$ cat src/rtl/vga_timing_pkg.sv
// 800x525 VGA timing constants and sync receiver FSM states.
package vga_timing_pkg;

  localparam int H_VISIBLE = 640;
  localparam int H_FRONT   = 16;
  localparam int H_SYNC    = 96;
  localparam int H_BACK    = 48;
  localparam int H_TOTAL   = 800;

  localparam int V_VISIBLE = 480;
  localparam int V_FRONT   = 10;
  localparam int V_SYNC    = 2;
  localparam int V_BACK    = 33;
  localparam int V_TOTAL   = 525;

  localparam int H_SYNC_START = H_VISIBLE + H_FRONT;
  localparam int V_SYNC_START = V_VISIBLE + V_FRONT;

  typedef enum logic [1:0] {
    SEARCH,
    H_ALIGN,
    LOCKED
  } sync_state_e;

endpackage

$ cat src/rtl/sync_edge_detect.sv
// Sync input register with falling-edge flag.
module sync_edge_detect (
  input  logic clk,
  input  logic reset,
  input  logic sync_in,
  output logic fall
);

  logic sync_d;

  always_ff @(posedge clk or posedge reset) begin
    if (reset) sync_d <= 1'b1;
    else       sync_d <= sync_in;
  end

  assign fall = sync_d & ~sync_in;

endmodule

$ cat src/rtl/vga_sync_receiver.sv
// Recovers pixel position, DE and lock state from VGA hsync/vsync.
module vga_sync_receiver
  import vga_timing_pkg::*;
#(
  parameter int LOCK_LINES = 3,
  parameter int WDOG_MAX   = 1023
) (
  input  logic       clk,
  input  logic       reset,
  input  logic       h_sync,
  input  logic       v_sync,
  output logic [9:0] x_pixel,
  output logic [9:0] y_pixel,
  output logic       DE,
  output logic       locked,
  output logic       frame_start,
  output logic       sync_err
);

  localparam int GW = $clog2(LOCK_LINES + 1);

  localparam logic [9:0]    H_LAST  = 10'(H_TOTAL - 1);
  localparam logic [9:0]    V_LAST  = 10'(V_TOTAL - 1);
  localparam logic [9:0]    H_SPOS  = 10'(H_SYNC_START);
  localparam logic [9:0]    H_LOAD  = 10'(H_SYNC_START + 1);
  localparam logic [9:0]    V_SPOS  = 10'(V_SYNC_START);
  localparam logic [9:0]    H_VIS   = 10'(H_VISIBLE);
  localparam logic [9:0]    V_VIS   = 10'(V_VISIBLE);
  localparam logic [10:0]   WD_LIM  = 11'(WDOG_MAX);
  localparam logic [GW-1:0] GOOD_MX = GW'(LOCK_LINES);

  sync_state_e   state;
  logic          h_fall, v_fall;
  logic [9:0]    h_cnt, v_cnt;
  logic [10:0]   wdog;
  logic [GW-1:0] good_lines;

  logic h_wrap, h_ok, v_ok, wd_trip;

  sync_edge_detect u_hs (
    .clk     (clk),
    .reset   (reset),
    .sync_in (h_sync),
    .fall    (h_fall)
  );

  sync_edge_detect u_vs (
    .clk     (clk),
    .reset   (reset),
    .sync_in (v_sync),
    .fall    (v_fall)
  );

  assign h_wrap  = (h_cnt == H_LAST) && !h_fall;
  assign h_ok    = (h_cnt == H_SPOS);
  assign v_ok    = (v_cnt == V_SPOS);
  assign wd_trip = (wdog == WD_LIM) && !h_fall;

  always_ff @(posedge clk or posedge reset) begin
    if (reset)       h_cnt <= '0;
    else if (h_fall) h_cnt <= H_LOAD;
    else if (h_wrap) h_cnt <= '0;
    else             h_cnt <= h_cnt + 10'd1;
  end

  always_ff @(posedge clk or posedge reset) begin
    if (reset)       v_cnt <= '0;
    else if (v_fall) v_cnt <= V_SPOS;
    else if (h_wrap) v_cnt <= (v_cnt == V_LAST) ? '0 : v_cnt + 10'd1;
  end

  // saturates so a dead input cannot wrap back below the limit
  always_ff @(posedge clk or posedge reset) begin
    if (reset)               wdog <= '0;
    else if (h_fall)         wdog <= '0;
    else if (wdog != WD_LIM) wdog <= wdog + 11'd1;
  end

  always_ff @(posedge clk or posedge reset) begin
    if (reset) begin
      state      <= SEARCH;
      good_lines <= '0;
      locked     <= 1'b0;
      sync_err   <= 1'b0;
    end else begin
      sync_err <= 1'b0;
      unique case (state)
        SEARCH: begin
          if (h_fall) begin
            state      <= H_ALIGN;
            good_lines <= '0;
          end
        end
        H_ALIGN: begin
          if (wd_trip) begin
            state <= SEARCH;
          end else begin
            if (h_fall) begin
              if (!h_ok)
                good_lines <= '0;
              else if (good_lines != GOOD_MX)
                good_lines <= good_lines + 1'b1;
            end
            if (v_fall && good_lines >= GOOD_MX) begin
              state  <= LOCKED;
              locked <= 1'b1;
            end
          end
        end
        LOCKED: begin
          if ((h_fall && !h_ok) || (v_fall && !v_ok) || wd_trip) begin
            state    <= SEARCH;
            locked   <= 1'b0;
            sync_err <= 1'b1;
          end
        end
        default: begin
          state  <= SEARCH;
          locked <= 1'b0;
        end
      endcase
    end
  end

  assign x_pixel     = h_cnt;
  assign y_pixel     = v_cnt;
  assign DE          = locked && (h_cnt < H_VIS) && (v_cnt < V_VIS);
  assign frame_start = locked && (h_cnt == '0) && (v_cnt == '0);

endmodule
$ cat config.mk
export PLATFORM = asap7
export DESIGN_NAME = vga_sync_receiver
export DESIGN_NICKNAME = d
export VERILOG_FILES = /design/src/rtl/vga_timing_pkg.sv /design/src/rtl/sync_edge_detect.sv /design/src/rtl/vga_sync_receiver.sv
export SDC_FILE = /design/constraint.sdc
export NUM_CORES = 1
export LEC_CHECK = 0
export ABC_AREA = 1
export BUFFER_PORTS_ARGS = -buffer_cell BUFx4_ASAP7_75t_R
export CAP_MARGIN = 20
export CELL_PAD_IN_SITES_DETAIL_PLACEMENT = 0
export CELL_PAD_IN_SITES_GLOBAL_PLACEMENT = 1
export CORE_ASPECT_RATIO = 0.6
export CORE_UTILIZATION = 40
export CORNER = BC
export DETAILED_ROUTE_END_ITERATION = 6
export HOLD_SLACK_MARGIN = 6.0
export PLACE_DENSITY = 0.74
export SETUP_SLACK_MARGIN = 15.0
export SYNTH_ARGS = -nofsm -noshare
export SYNTH_HDL_FRONTEND = slang
export SYNTH_SLANG_ARGS = --single-unit
$ cat constraint.sdc
# times in ps, capacitances in fF
create_clock -name clk -period 205 [get_ports clk]
set_clock_uncertainty 5 [all_clocks]
set_input_delay 30.75 -clock clk [delete_from_list [all_inputs] [get_ports clk]]
set_output_delay 30.75 -clock clk [all_outputs]
set_load 0.5 [all_outputs]
Word level (Yosys, flattened, before mapping)
Index checks and enable logic that the tools add are counted.

Bits in registers: 39. Bits of input ports: 4. Output and inout port bits: 24. Word-level logic and storage cells: 84.

Add/sub/neg operators: 4. Order comparisons: 3. Eq/ne operators: 16. Mux-type cells: 24. Bitwise operators: 5. Reductions and logical operators: 23.

Operators with widths (number): two-way mux 10 bit (5); equality test 10 bit (second input constant) (3); two-way mux 11 bit (2); adder 10 x 1 -> 10 bit (second input constant) (2); logical NOT 10 bit (2); two-way mux 2 bit (9); inequality test 2 bit (second input constant) (6); adder 11 x 1 -> 11 bit (second input constant) (1); equality test 11 x 10 -> 1 bit (second input constant) (1); inequality test 11 x 10 -> 1 bit (second input constant) (1); equality test 10 x 9 -> 1 bit (second input constant) (1); less-than comparator 10 bit (second input constant) (1); less-than comparator 10 x 9 -> 1 bit (second input constant) (1); logical AND 1 bit (9); inequality test 3 bit (second input constant) (2); case mux 2 bit (3 select lines) (1); nonzero test 2 bit (3); two-way mux 1 bit (5); AND reduction 5 bit (1); case mux 2 bit (2 select lines) (1); AND reduction 4 bit (1); logical NOT 1 bit (3); inverter 1 bit (3); case mux 1 bit (3 select lines) (1); other kinds (8) (10).

Depth between registers and ports, before layout
Gate-level depths: netlist of the first run.

Depth in word-level cells: 7. Mapped depth: 9. Gate-level depth less buffers: 9.

Hierarchy
From an unflattened synthesis of the first run, not the netlist that was laid out.

Cells, all modules: 258. Area, all modules: 35.473 µm².

By module, submodules not included: vga_sync_receiver (instances 1, cells each 250, area each 34.219 µm²); sync_edge_detect (instances 2, cells each 4, area each 0.627 µm²).

Worst setup path before layout of the first run
Ideal clock, no wire load.

Kind: reg-to-reg. Start: register h_cnt[4], in the netlist x_pixel[4]. End: register v_cnt[1], in the netlist y_pixel[1]. Arrival: 172.0 ps. Setup slack: 13.4 ps. Stages on the path, launching flop included: 8. Path buffers: 0. Path through: DFFASRHQNx1 -> INVx3 -> NAND2x1 -> OR4x2 -> NOR2x2 -> NOR2x2 -> INVx3 -> AO21x2.

Longest elaborated chain between the ends: 3.

Ends and longest elaborated chain: start, declared (RTL line vga_sync_receiver.sv:34) `logic [9:0] h_cnt, v_cnt;`; start signal, assigned (RTL line vga_sync_receiver.sv:63) `else h_cnt <= h_cnt + 10'd1;`; equality test 10 bit (RTL line vga_sync_receiver.sv:54) `assign h_wrap = (h_cnt == H_LAST) && !h_fall;`; logical AND 1 bit (RTL line vga_sync_receiver.sv:54); nonzero test 2 bit (no line); end signal, assigned (RTL line vga_sync_receiver.sv:69) `else if (h_wrap) v_cnt <= (v_cnt == V_LAST) ? '0 : v_cnt + 10'd1;`; end, declared (RTL line vga_sync_receiver.sv:34).

No other way between the ends. A chain may end at the register's enable or synchronous reset.

Worst setup path in the final report of the first run
Start: register v_cnt[0], in the netlist y_pixel[0]. End: output frame_start.

Longest elaborated chain between the ends: 2.

Ends and longest elaborated chain: logical NOT 10 bit (RTL line vga_sync_receiver.sv:128) `assign frame_start = locked && (h_cnt == '0) && (v_cnt == '0);`; logical AND 1 bit (RTL line vga_sync_receiver.sv:128); end, declared (RTL line vga_sync_receiver.sv:16) `output logic frame_start,`.

No other way between the ends.

==> run_results.csv, run 1 <==
group,metric,value,unit
synth,syn-instance-count,250,
critical_path,worst_setup_path_start_kind,"flip-flop",
die,ios,28,
global_route,grt_overflow_total,0,
final_layout,multi_input_area,18.7,sq um
critical_path,cp-end-kind,"output pin",
sta,finalMaxSlewViolations,0,
critical_path,worstPathMaxFanout,3,
final_layout,final_cell_mix,"43 x BUFx3, 39 x DFFASRHQNx1, 39 x TIEHIx1",
final_layout,n_fill_cell,446,
clock_tree,clk_latency,43,ps
placement,placedCellCount,383,
sta,maxClockFrequency,4.63,GHz
final_layout,fin_cells,426,
global_route,grt_pass1_vias,2312,
placement,dp_slack,9.54,ps
die,design.core.area,84.2,sq um
pwr,p_clk_share,32.8,%
die,dieHeight,9.21,um
clock_tree,cts_buffers,5,
final_layout,layout_commonest_cell,"BUFx3",
synth,syn_avg_cell_area,0.139,sq um
clock_tree,htree_levels,2,
hold_path,worstHoldPathType,"in -> async",
final_layout,final-seq-area,14.8,sq um
pwr,ir_drop,0.00458,V
detailed_routing,viasPerCell,6.06,
synth,synth_cell_types,29,
status,violations,"setup timing",
die,initial_core_util,41.2,%
detailed_routing,drc,0,
sta,worst_slack,-11.2,ps
final_layout,design_area,47.4,sq um
global_route,grtUsageTotal,6.86,%
detailed_routing,vias,2581,
synth,syn_area,34.7,sq um
synth,synth_seq_cells,39,
pwr,p_sw,0.000246,W
clock_tree,clkSlewWorstSetupHoldPaths,18,ps
sta,setup_viol_count_final,3,
placement,gp_congestion,0.562,
die,placementRows,26,
synth,synth_top_area_share,42.6,%
clock_tree,cts_tree,"built",
global_route,grt_max_degree,18,
pwr,combPwrFrac,29.2,%
die,die_x,14.0,um
final_layout,fin_nets,377,
critical_path,crit_required,169,ps
pwr,p_seq_share,38.0,%
pwr,switching_share,31.6,%
placement,hpwl,534,um
clock_tree,cts.path.max_buffers,2,
run,maxCapViolCount,0,
die,dieArea,129,sq um
synth,yosysTopAreaCell,"DFFASRHQNx1",
global_route,grt_pass1_wl,1120,um
status,outcome,"finished, violations left",
final_layout,diodes,0,
sta,slew_headroom,66.2,%
clock_tree,root_buffer,"BUFx4",
detailed_routing,ant_nets,0,
sta,rsz0062_at_grt,"yes",
detailed_routing,drt-pass1-iter-count,3,
critical_path,critPathKind,"reg -> out",
synth,yosys_warnings,1,
sta,hold_viol_final,0,
detailed_routing,drtIter0Drc,33,
synth,synthTopCellsByArea,"DFFASRHQNx1 43%, NAND2x1 8.1%, NOR2x1 6.3%",
synth,ys_seq_area_share,42.6,%
placement,port-buffer-count,27,
pwr,power.total,0.000777,W
sta,min_period,216,ps
pwr,p_leak,30.4,nW
detailed_routing,wire_per_inst,1.64,um
clock_tree,clkSinkCount,39,
detailed_routing,routed_wl,697,um
placement,place_area,42.1,sq um
final_layout,drive_above_1_share,40.1,%
final_layout,areaGrowthSynthToFinish,36.8,%
pwr,p_int,0.000531,W
pwr,power_density,16400,nW/um^2
sta,tightest_slew,108,ps
sta,timing.final.crit_share,105,%
critical_path,arrival,180,ps
## per-stage QoR
step           util [%]  TNS [ps]  hold slack [ps]
2_1_floorplan         -         0             15.8
3_3_place_gp       50.1         0             33.3
3_5_place_dp       50.1         0             33.4
4_1_cts            54.5     -24.3             10.3
5_1_grt            56.4     -29.0             10.4
6_report           56.4     -16.6             10.9
## cells by family (layout without fill, tap and decap cells)
family          Yosys count  count (layout)  synth area share [%]
other cells               1              39                 0.126
xor+xnor                 11              11                  5.09
buf+inv                  42             128                  5.72
flops                    39              39                  42.6
compound gates           57              57                  17.5
simple gates            100             100                  29.0
## critical path: stages (launching register included)
cell and delay (ps):
DFFASRHQNx1 48, AND2x2 21, AND5x1 29, AND4x1 25, BUFx4f 13
## registers in the layout, summed over array words and instances, names as in the netlist
name	cells
good_lines	2
u_vs.sync_d	1
x_pixel	10
y_pixel	10
u_hs.sync_d	1
locked	1
sync_err	1
wdog	11
state	2
## cell usage after synthesis
cell type,instances
AOI21x1,11
OR5x1,1
AO22x1,1
OR4x1,4
NAND2x2,3
NAND3x1,1
BUFx2,1
OR3x1,1
AND4x1,3
AO21x1,15
AND2x2,6
AND3x1,8
AND3x2,1
XOR2x2,10
NOR2x1,25
OA21x2,11
NOR2x2,10
NAND3x2,1
XNOR2x2,1
DFFASRHQNx1,39
INVx1,35
INVx3,2
AO21x2,1
INVx2,4
TIEHIx1,1
OR4x2,1
AND5x1,3
NAND2x1,32
OAI21x1,18
## area by class of cell
class                           count  share of cell area, %
Clock buffer                        8                   2.55
Tap cell                           52                   3.20
Tie cell                           39                   3.60
Sequential cell                    39                   31.2
Inverter                           41                   4.15
Timing Repair Buffer               79                   15.9
Multi-Input combinational cell    168                   39.4
## power groups by stage
stage	logic (W)	registers, W	clock network (W)
floorplan	0.000155	0.000303	0
global placement	0.000208	0.000302	0
detailed placement	0.000209	0.000303	0
CTS	0.000225	0.000295	0.000259
global route	0.000238	0.000298	0.000267
finish	0.000227	0.000295	0.000255
## final timing paths
path / from / to / slack, ps / depth (start not counted)
setup / recovery: y_pixel[0] / frame_start / -11 / 4
hold / removal: reset / y_pixel[0] / 11 / 2
setup reg to reg: x_pixel[9] / y_pixel[1] / -0.9 / 9
hold reg to reg: locked / locked / 34 / 1
max in group asynchronous: reset / good_lines[0] / 128 / 3
min in group clk: v_sync / u_vs.sync_d / 12 / 3
## routing by layer
metal  GRT usage (%)  wire (um)
M7                 0          0
M6                 0          0
M5              1.62         14
M4              2.35         69
M3              11.6        301
M2              18.3        311
## what timing repair did
item,CTS,global route
setup endpoints to repair,12,15
hold buffers,4,0
pin swaps,9,15
endpoints found under the hold margin,2,0
setup buffers,22,9
gates resized for setup,7,15
Power figures use the tool's default switching activity.
==> run 2, diff against run 1 <==
Settings changed: ABC_AREA 1 to 0.
==> run_results.csv, run 2 <==
group,metric,value,unit
synth,synth_fa_ha_area_share,0,%
die,initial_core_util,40.7,%
critical_path,arrival,194,ps
critical_path,r2r_setup_slack,-12,ps
critical_path,ff2ff_path_depth,7,
die,placementRows,25,
critical_path,r2r-end,"y_pixel[8]",
placement,port-buffer-count,27,
final_layout,largest_reg_flops,11,
global_route,grt_pass1_vias,2296,
sta,tightest_slew,64.0,ps
synth,synth-main-ff-cell,"DFFASRHQNx1",
detailed_routing,drtIter0Drc,41,
synth,synth_comb_area_leader,"simple AND/OR/NAND/NOR gates",
critical_path,worstPathMaxFanout,2,
final_layout,areaGrowthSynthToFinish,39.6,%
placement,hpwl,508,um
synth,syn-instance-count,222,
clock_tree,cts.path.max_buffers,2,
clock_tree,htree_levels,2,
sta,hold_viol_final,0,
placement,gp_congestion,0.531,
final_layout,regMostFlops,"wdog",
detailed_routing,drc,0,
status,outcome,"finished, violations left",
final_layout,layout_commonest_cell,"BUFx3",
final_layout,fin_nets,351,
detailed_routing,vias,2574,
synth,synth_simple_gate_area_share,30.5,%
critical_path,slowest_stage,"DFFASRHQNx1",
synth,async_flop_share,100,%
sta,setup_viol_count_final,11,
die,ios,28,
synth,yosys-top-cells-count,"39 x DFFASRHQNx1, 30 x INVx1, 17 x NAND2x1",
global_route,grt_max_degree,32,
synth,yosys_warnings,1,
status,violations,"setup timing",
sta,min_period,230,ps
hold_path,worstHoldPathType,"in -> reg",
critical_path,crit_required,169,ps
critical_path,worstReg2RegStart,"x_pixel[8]",
final_layout,drive_above_1_share,39.7,%
detailed_routing,ant_nets,0,
clock_tree,root_buffer,"BUFx4",
final_layout,n_fill_cell,428,
die,die_x,13.4,um
synth,ys_seq_area_share,47.2,%
final_layout,fin_cells,398,
synth,synth_most_common_cell,"DFFASRHQNx1",
global_route,grt_pass1_wl,1070,um
synth,syn_avg_cell_area,0.141,sq um
clock_tree,clkSinkCount,39,
synth,synthTopCellsByArea,"DFFASRHQNx1 47%, NAND2x1 4.7%, AO21x1 4.2%",
clock_tree,cts_tree,"built",
critical_path,cp-end-kind,"output pin",
sta,maxClockFrequency,4.36,GHz
synth,yosysTopAreaCell,"DFFASRHQNx1",
synth,syn_area,31.3,sq um
synth,synth-xor-area-share,3.07,%
placement,placedCellCount,363,
sta,slew_headroom,80.0,%
pwr,power_density,17300,nW/um^2
detailed_routing,viasPerCell,6.47,
final_layout,diodes,0,
critical_path,path_cells,"BUFx3 > AND5x2 > AND4x1 > AND5x1 > BUFx4f",
sta,finalMaxSlewViolations,0,
clock_tree,clk_latency,42,ps
synth,synth_seq_cells,39,
sta,timing.final.crit_share,112,%
clock_tree,cts_buffers,5,
synth,synth_cell_types,27,
synth,synth_compound_gate_area_share,13.5,%
hold_path,hold_depth,3,
clock_tree,clkSlewWorstSetupHoldPaths,18,ps
sta,whs,10.5,ps
final_layout,final_cell_mix,"47 x BUFx3, 39 x DFFASRHQNx1, 39 x TIEHIx1",
final_layout,multi_input_area,15.1,sq um
run,maxCapViolCount,0,
synth,synth_top_area_share,47.2,%
detailed_routing,wire_per_inst,1.70,um
detailed_routing,drt-pass1-iter-count,2,
critical_path,cpPeakStageDelay,44,ps
sta,worst_slack,-24.6,ps
placement,dp_slack,-10.0,ps
die,dieArea,119,sq um
global_route,grtUsageTotal,7.19,%
pwr,ir_drop,0.00376,V
die,design.core.area,76.9,sq um
hold_path,whs_endpoint,"u_vs.sync_d",
die,dieHeight,8.85,um
critical_path,critPathKind,"reg -> out",
hold_path,holdCritStartpoint,"v_sync",
pwr,p_leak,29.0,nW
global_route,grt_overflow_total,0,
sta,rsz0062_at_grt,"yes",
critical_path,worst_setup_path_start_kind,"flip-flop",
final_layout,final-seq-area,14.8,sq um
detailed_routing,routed_wl,678,um
==> run 2: kinds of logic (layout without fill, tap and decap cells) <==
family                 after synthesis  count (layout)
AND/OR/NAND/NOR                    100             100
other                                1              39
buffers and inverters               36             124
AO/OA/AOI/OAI                       40              40
XOR/XNOR                             6               6
flip-flops                          39              39
==> run 2: worst max-delay path by stage <==
stage	start	endpoint	depth (start not counted)
6_report	x_pixel[1]	frame_start	5
5_1_grt	x_pixel[0]	frame_start	5
4_1_cts	x_pixel[1]	frame_start	5
3_5_place_dp	x_pixel[3]	y_pixel[8]	5
3_3_place_gp	x_pixel[3]	y_pixel[8]	5
2_1_floorplan	wdog[0]	locked	5
==> run 2: stage by stage <==
step / setup TNS, ps / total power [W] / cell area, sq um / utilization, %
after floorplan: -116 / 0.000446 / 33.0 / -
final: -83.7 / 0.000754 / 43.7 / 56.9
after detailed placement: -29.0 / 0.000530 / 39.6 / 51.5
after CTS: -34.6 / 0.000754 / 42.9 / 55.8
after global placement: -13.8 / 0.000530 / 39.6 / 51.5
after global routing: -132 / 0.000779 / 43.7 / 56.9
==> run 2: per-layer routing <==
metal | track usage, % | wire length, um
M2 | 17.9 | 300
M6 | 0 | 0
M7 | 0 | 0
M5 | 2.04 | 17
M3 | 12.6 | 303
M4 | 2.70 | 58
==> run 2: cell type report <==
type                            count  area share, %
Timing Repair Buffer               86           19.0
Clock buffer                        8           2.13
Tie cell                           39           3.90
Inverter                           30           3.17
Tap cell                           50           3.33
Sequential cell                    39           33.8
Multi-Input combinational cell    146           34.6
==> run 2: timing repair <==
action / CTS / global route
hold buffers: 5 / 0
pin swaps: 29 / 9
gates resized for setup: 10 / 11
setup buffers: 16 / 6
hold endpoints to repair: 9 / 0
setup endpoints to repair: 23 / 30
==> run 2: critical path, delay by kind of cell, from the launching register on <==
kind,cells,cell delay (ps)
AND/OR/NAND/NOR,3,78
flip-flops,1,44
buffers and inverters,2,30
==> run 2: power by group <==
group / internal, W / total (W) / switching, W / leakage, nW
combinational: 0.000150 / 0.000259 / 0.000109 / 23.9
clock: 0.000108 / 0.000204 / 0.0000958 / 0.728
sequential: 0.000263 / 0.000292 / 0.0000282 / 4.39
==> run 3, diff against run 2 <==
Settings changed: CORE_UTILIZATION 40 to 47, PLACE_DENSITY 0.74 to 0.84.
==> run_results.csv, run 3 (synthesis results as in run 2) <==
group,metric,value,unit
pwr,ir_drop,0.0122,V
final_layout,multi_input_area,15.2,sq um
final_layout,layout_commonest_cell,"BUFx3",
detailed_routing,m4_length,81,um
sta,maxClockFrequency,4.42,GHz
global_route,grtUsageTotal,8.26,%
placement,port-buffer-count,27,
final_layout,n_fill_cell,354,
detailed_routing,drt-pass1-iter-count,3,
sta,setup_viol_count_final,10,
clock_tree,clk_latency,38,ps
detailed_routing,ant_nets,0,
detailed_routing,routed_wl,662,um
global_route,grt_pass1_vias,2293,
final_layout,drive_above_1_share,39.4,%
final_layout,regMostFlops,"wdog",
run,maxCapViolCount,0,
final_layout,largest_reg_flops,11,
sta,tightest_slew,64.3,ps
die,dieArea,104,sq um
detailed_routing,drc,0,
detailed_routing,wire_per_inst,1.69,um
critical_path,arrival,190,ps
sta,setup_tns,-74.5,ps
die,die_x,12.5,um
final_layout,fin_nets,348,
final_layout,diodes,0,
sta,slew_headroom,79.9,%
die,design.core.area,65.1,sq um
clock_tree,cts.path.max_buffers,2,
global_route,grt_max_degree,32,
detailed_routing,wl_m3,287,um
sta,worst_slack,-21.1,ps
clock_tree,root_buffer,"BUFx2",
sta,min_period,226,ps
detailed_routing,viasPerCell,6.58,
sta,hold_viol_final,0,
final_layout,areaGrowthSynthToFinish,38.0,%
critical_path,slowest_stage,"DFFASRHQNx1",
detailed_routing,vias,2573,
sta,timing.final.crit_share,110,%
critical_path,cpPeakStageDelay,45,ps
critical_path,worst_setup_path_start_kind,"flip-flop",
critical_path,critPathKind,"reg -> out",
final_layout,final-seq-area,14.8,sq um
clock_tree,cts_tree,"built",
placement,hpwl,492,um
sta,rsz0062_at_grt,"yes",
clock_tree,htree_levels,2,
critical_path,cp-end-kind,"output pin",
status,violations,"setup timing",
die,ios,28,
final_layout,final_cell_mix,"44 x BUFx3, 39 x DFFASRHQNx1, 39 x TIEHIx1",
sta,whs,13.5,ps
status,outcome,"finished, violations left",
hold_path,worstHoldPathType,"in -> async",
critical_path,worstPathMaxFanout,2,
pwr,power_density,16700,nW/um^2
critical_path,path_cells,"BUFx3 > AND5x2 > AND4x1 > AND5x1 > BUFx4f",
clock_tree,clkSinkCount,39,
global_route,grt_overflow_total,0,
detailed_routing,drtIter0Drc,45,
clock_tree,cts_buffers,5,
final_layout,fin_util,66.4,%
die,dieHeight,8.32,um
placement,gp_congestion,0.550,
global_route,grt_pass1_wl,1100,um
die,initial_core_util,48.1,%
pwr,p_leak,28.5,nW
detailed_routing,wl_m2,279,um
critical_path,crit_required,169,ps
clock_tree,clkSlewWorstSetupHoldPaths,26,ps
sta,finalMaxSlewViolations,0,
die,placementRows,23,
==> run 3: final timing paths <==
path | depth (start not counted) | from | end | slack, ps
setup reg to reg | 5 | x_pixel[2] | y_pixel[8] | -12
min in group clk | 3 | h_sync | u_hs.sync_d | 14
hold reg to reg | 1 | wdog[6] | wdog[6] | 37
setup / recovery | 5 | x_pixel[0] | frame_start | -21
max in group asynchronous | 4 | reset | x_pixel[7] | 126
hold / removal | 3 | reset | good_lines[0] | 14
==> run 3: stage by stage <==
stage / power [W] / instance area (sq um) / setup slack (ps) / std cells
after floorplan: 0.000446 / 33.0 / -25.4 / 260
after global placement: 0.000530 / 39.5 / -4.22 / 359
after detailed placement: 0.000531 / 39.5 / -5.98 / 359
after CTS: 0.000724 / 42.7 / -24.9 / 388
after global routing: 0.000747 / 43.2 / -29.1 / 391
final: 0.000721 / 43.2 / -21.1 / 391
==> run 3: metal layers <==
metal | vias up | share of wire, % | GRT usage, %
M5 | 0 | 2.0 | 1.65
M3 | 159 | 43 | 14.2
M6 | 0 | 0 | 0
M7 | - | 0 | 0
M4 | 20 | 12 | 2.40
M2 | 1418 | 42 | 22.4
M1 | 976 | - | -
==> run 3: where the power goes <==
part,internal [W],switching (W),total [W],leakage [nW]
combinational,0.000151,0.000109,0.000260,23.6
sequential,0.000262,0.0000281,0.000291,4.39
clock,0.0000782,0.0000920,0.000170,0.533
==> run 3: final cells by class <==
class / count / share of cell area, %
tie cells: 39 / 3.95
multi-input cells: 146 / 35.2
inverters: 30 / 3.21
flip-flops and latches: 39 / 34.2
well taps: 46 / 3.10
clock buffers: 8 / 1.72
repair buffers: 83 / 18.7
==> run 3: worst max-delay path, delay by kind of cell, from the launching register on <==
kind	cells	cell delay, ps
buf+inv	2	29
flops	1	45
simple gates	3	77
==> run 3: what timing repair did <==
action / CTS / global route
setup buffers: 16 / 3
pin swaps: 22 / 12
gates resized for setup: 15 / 7
hold buffers: 5 / 0
setup endpoints to repair: 25 / 31
endpoints found under the hold margin: 8 / 0
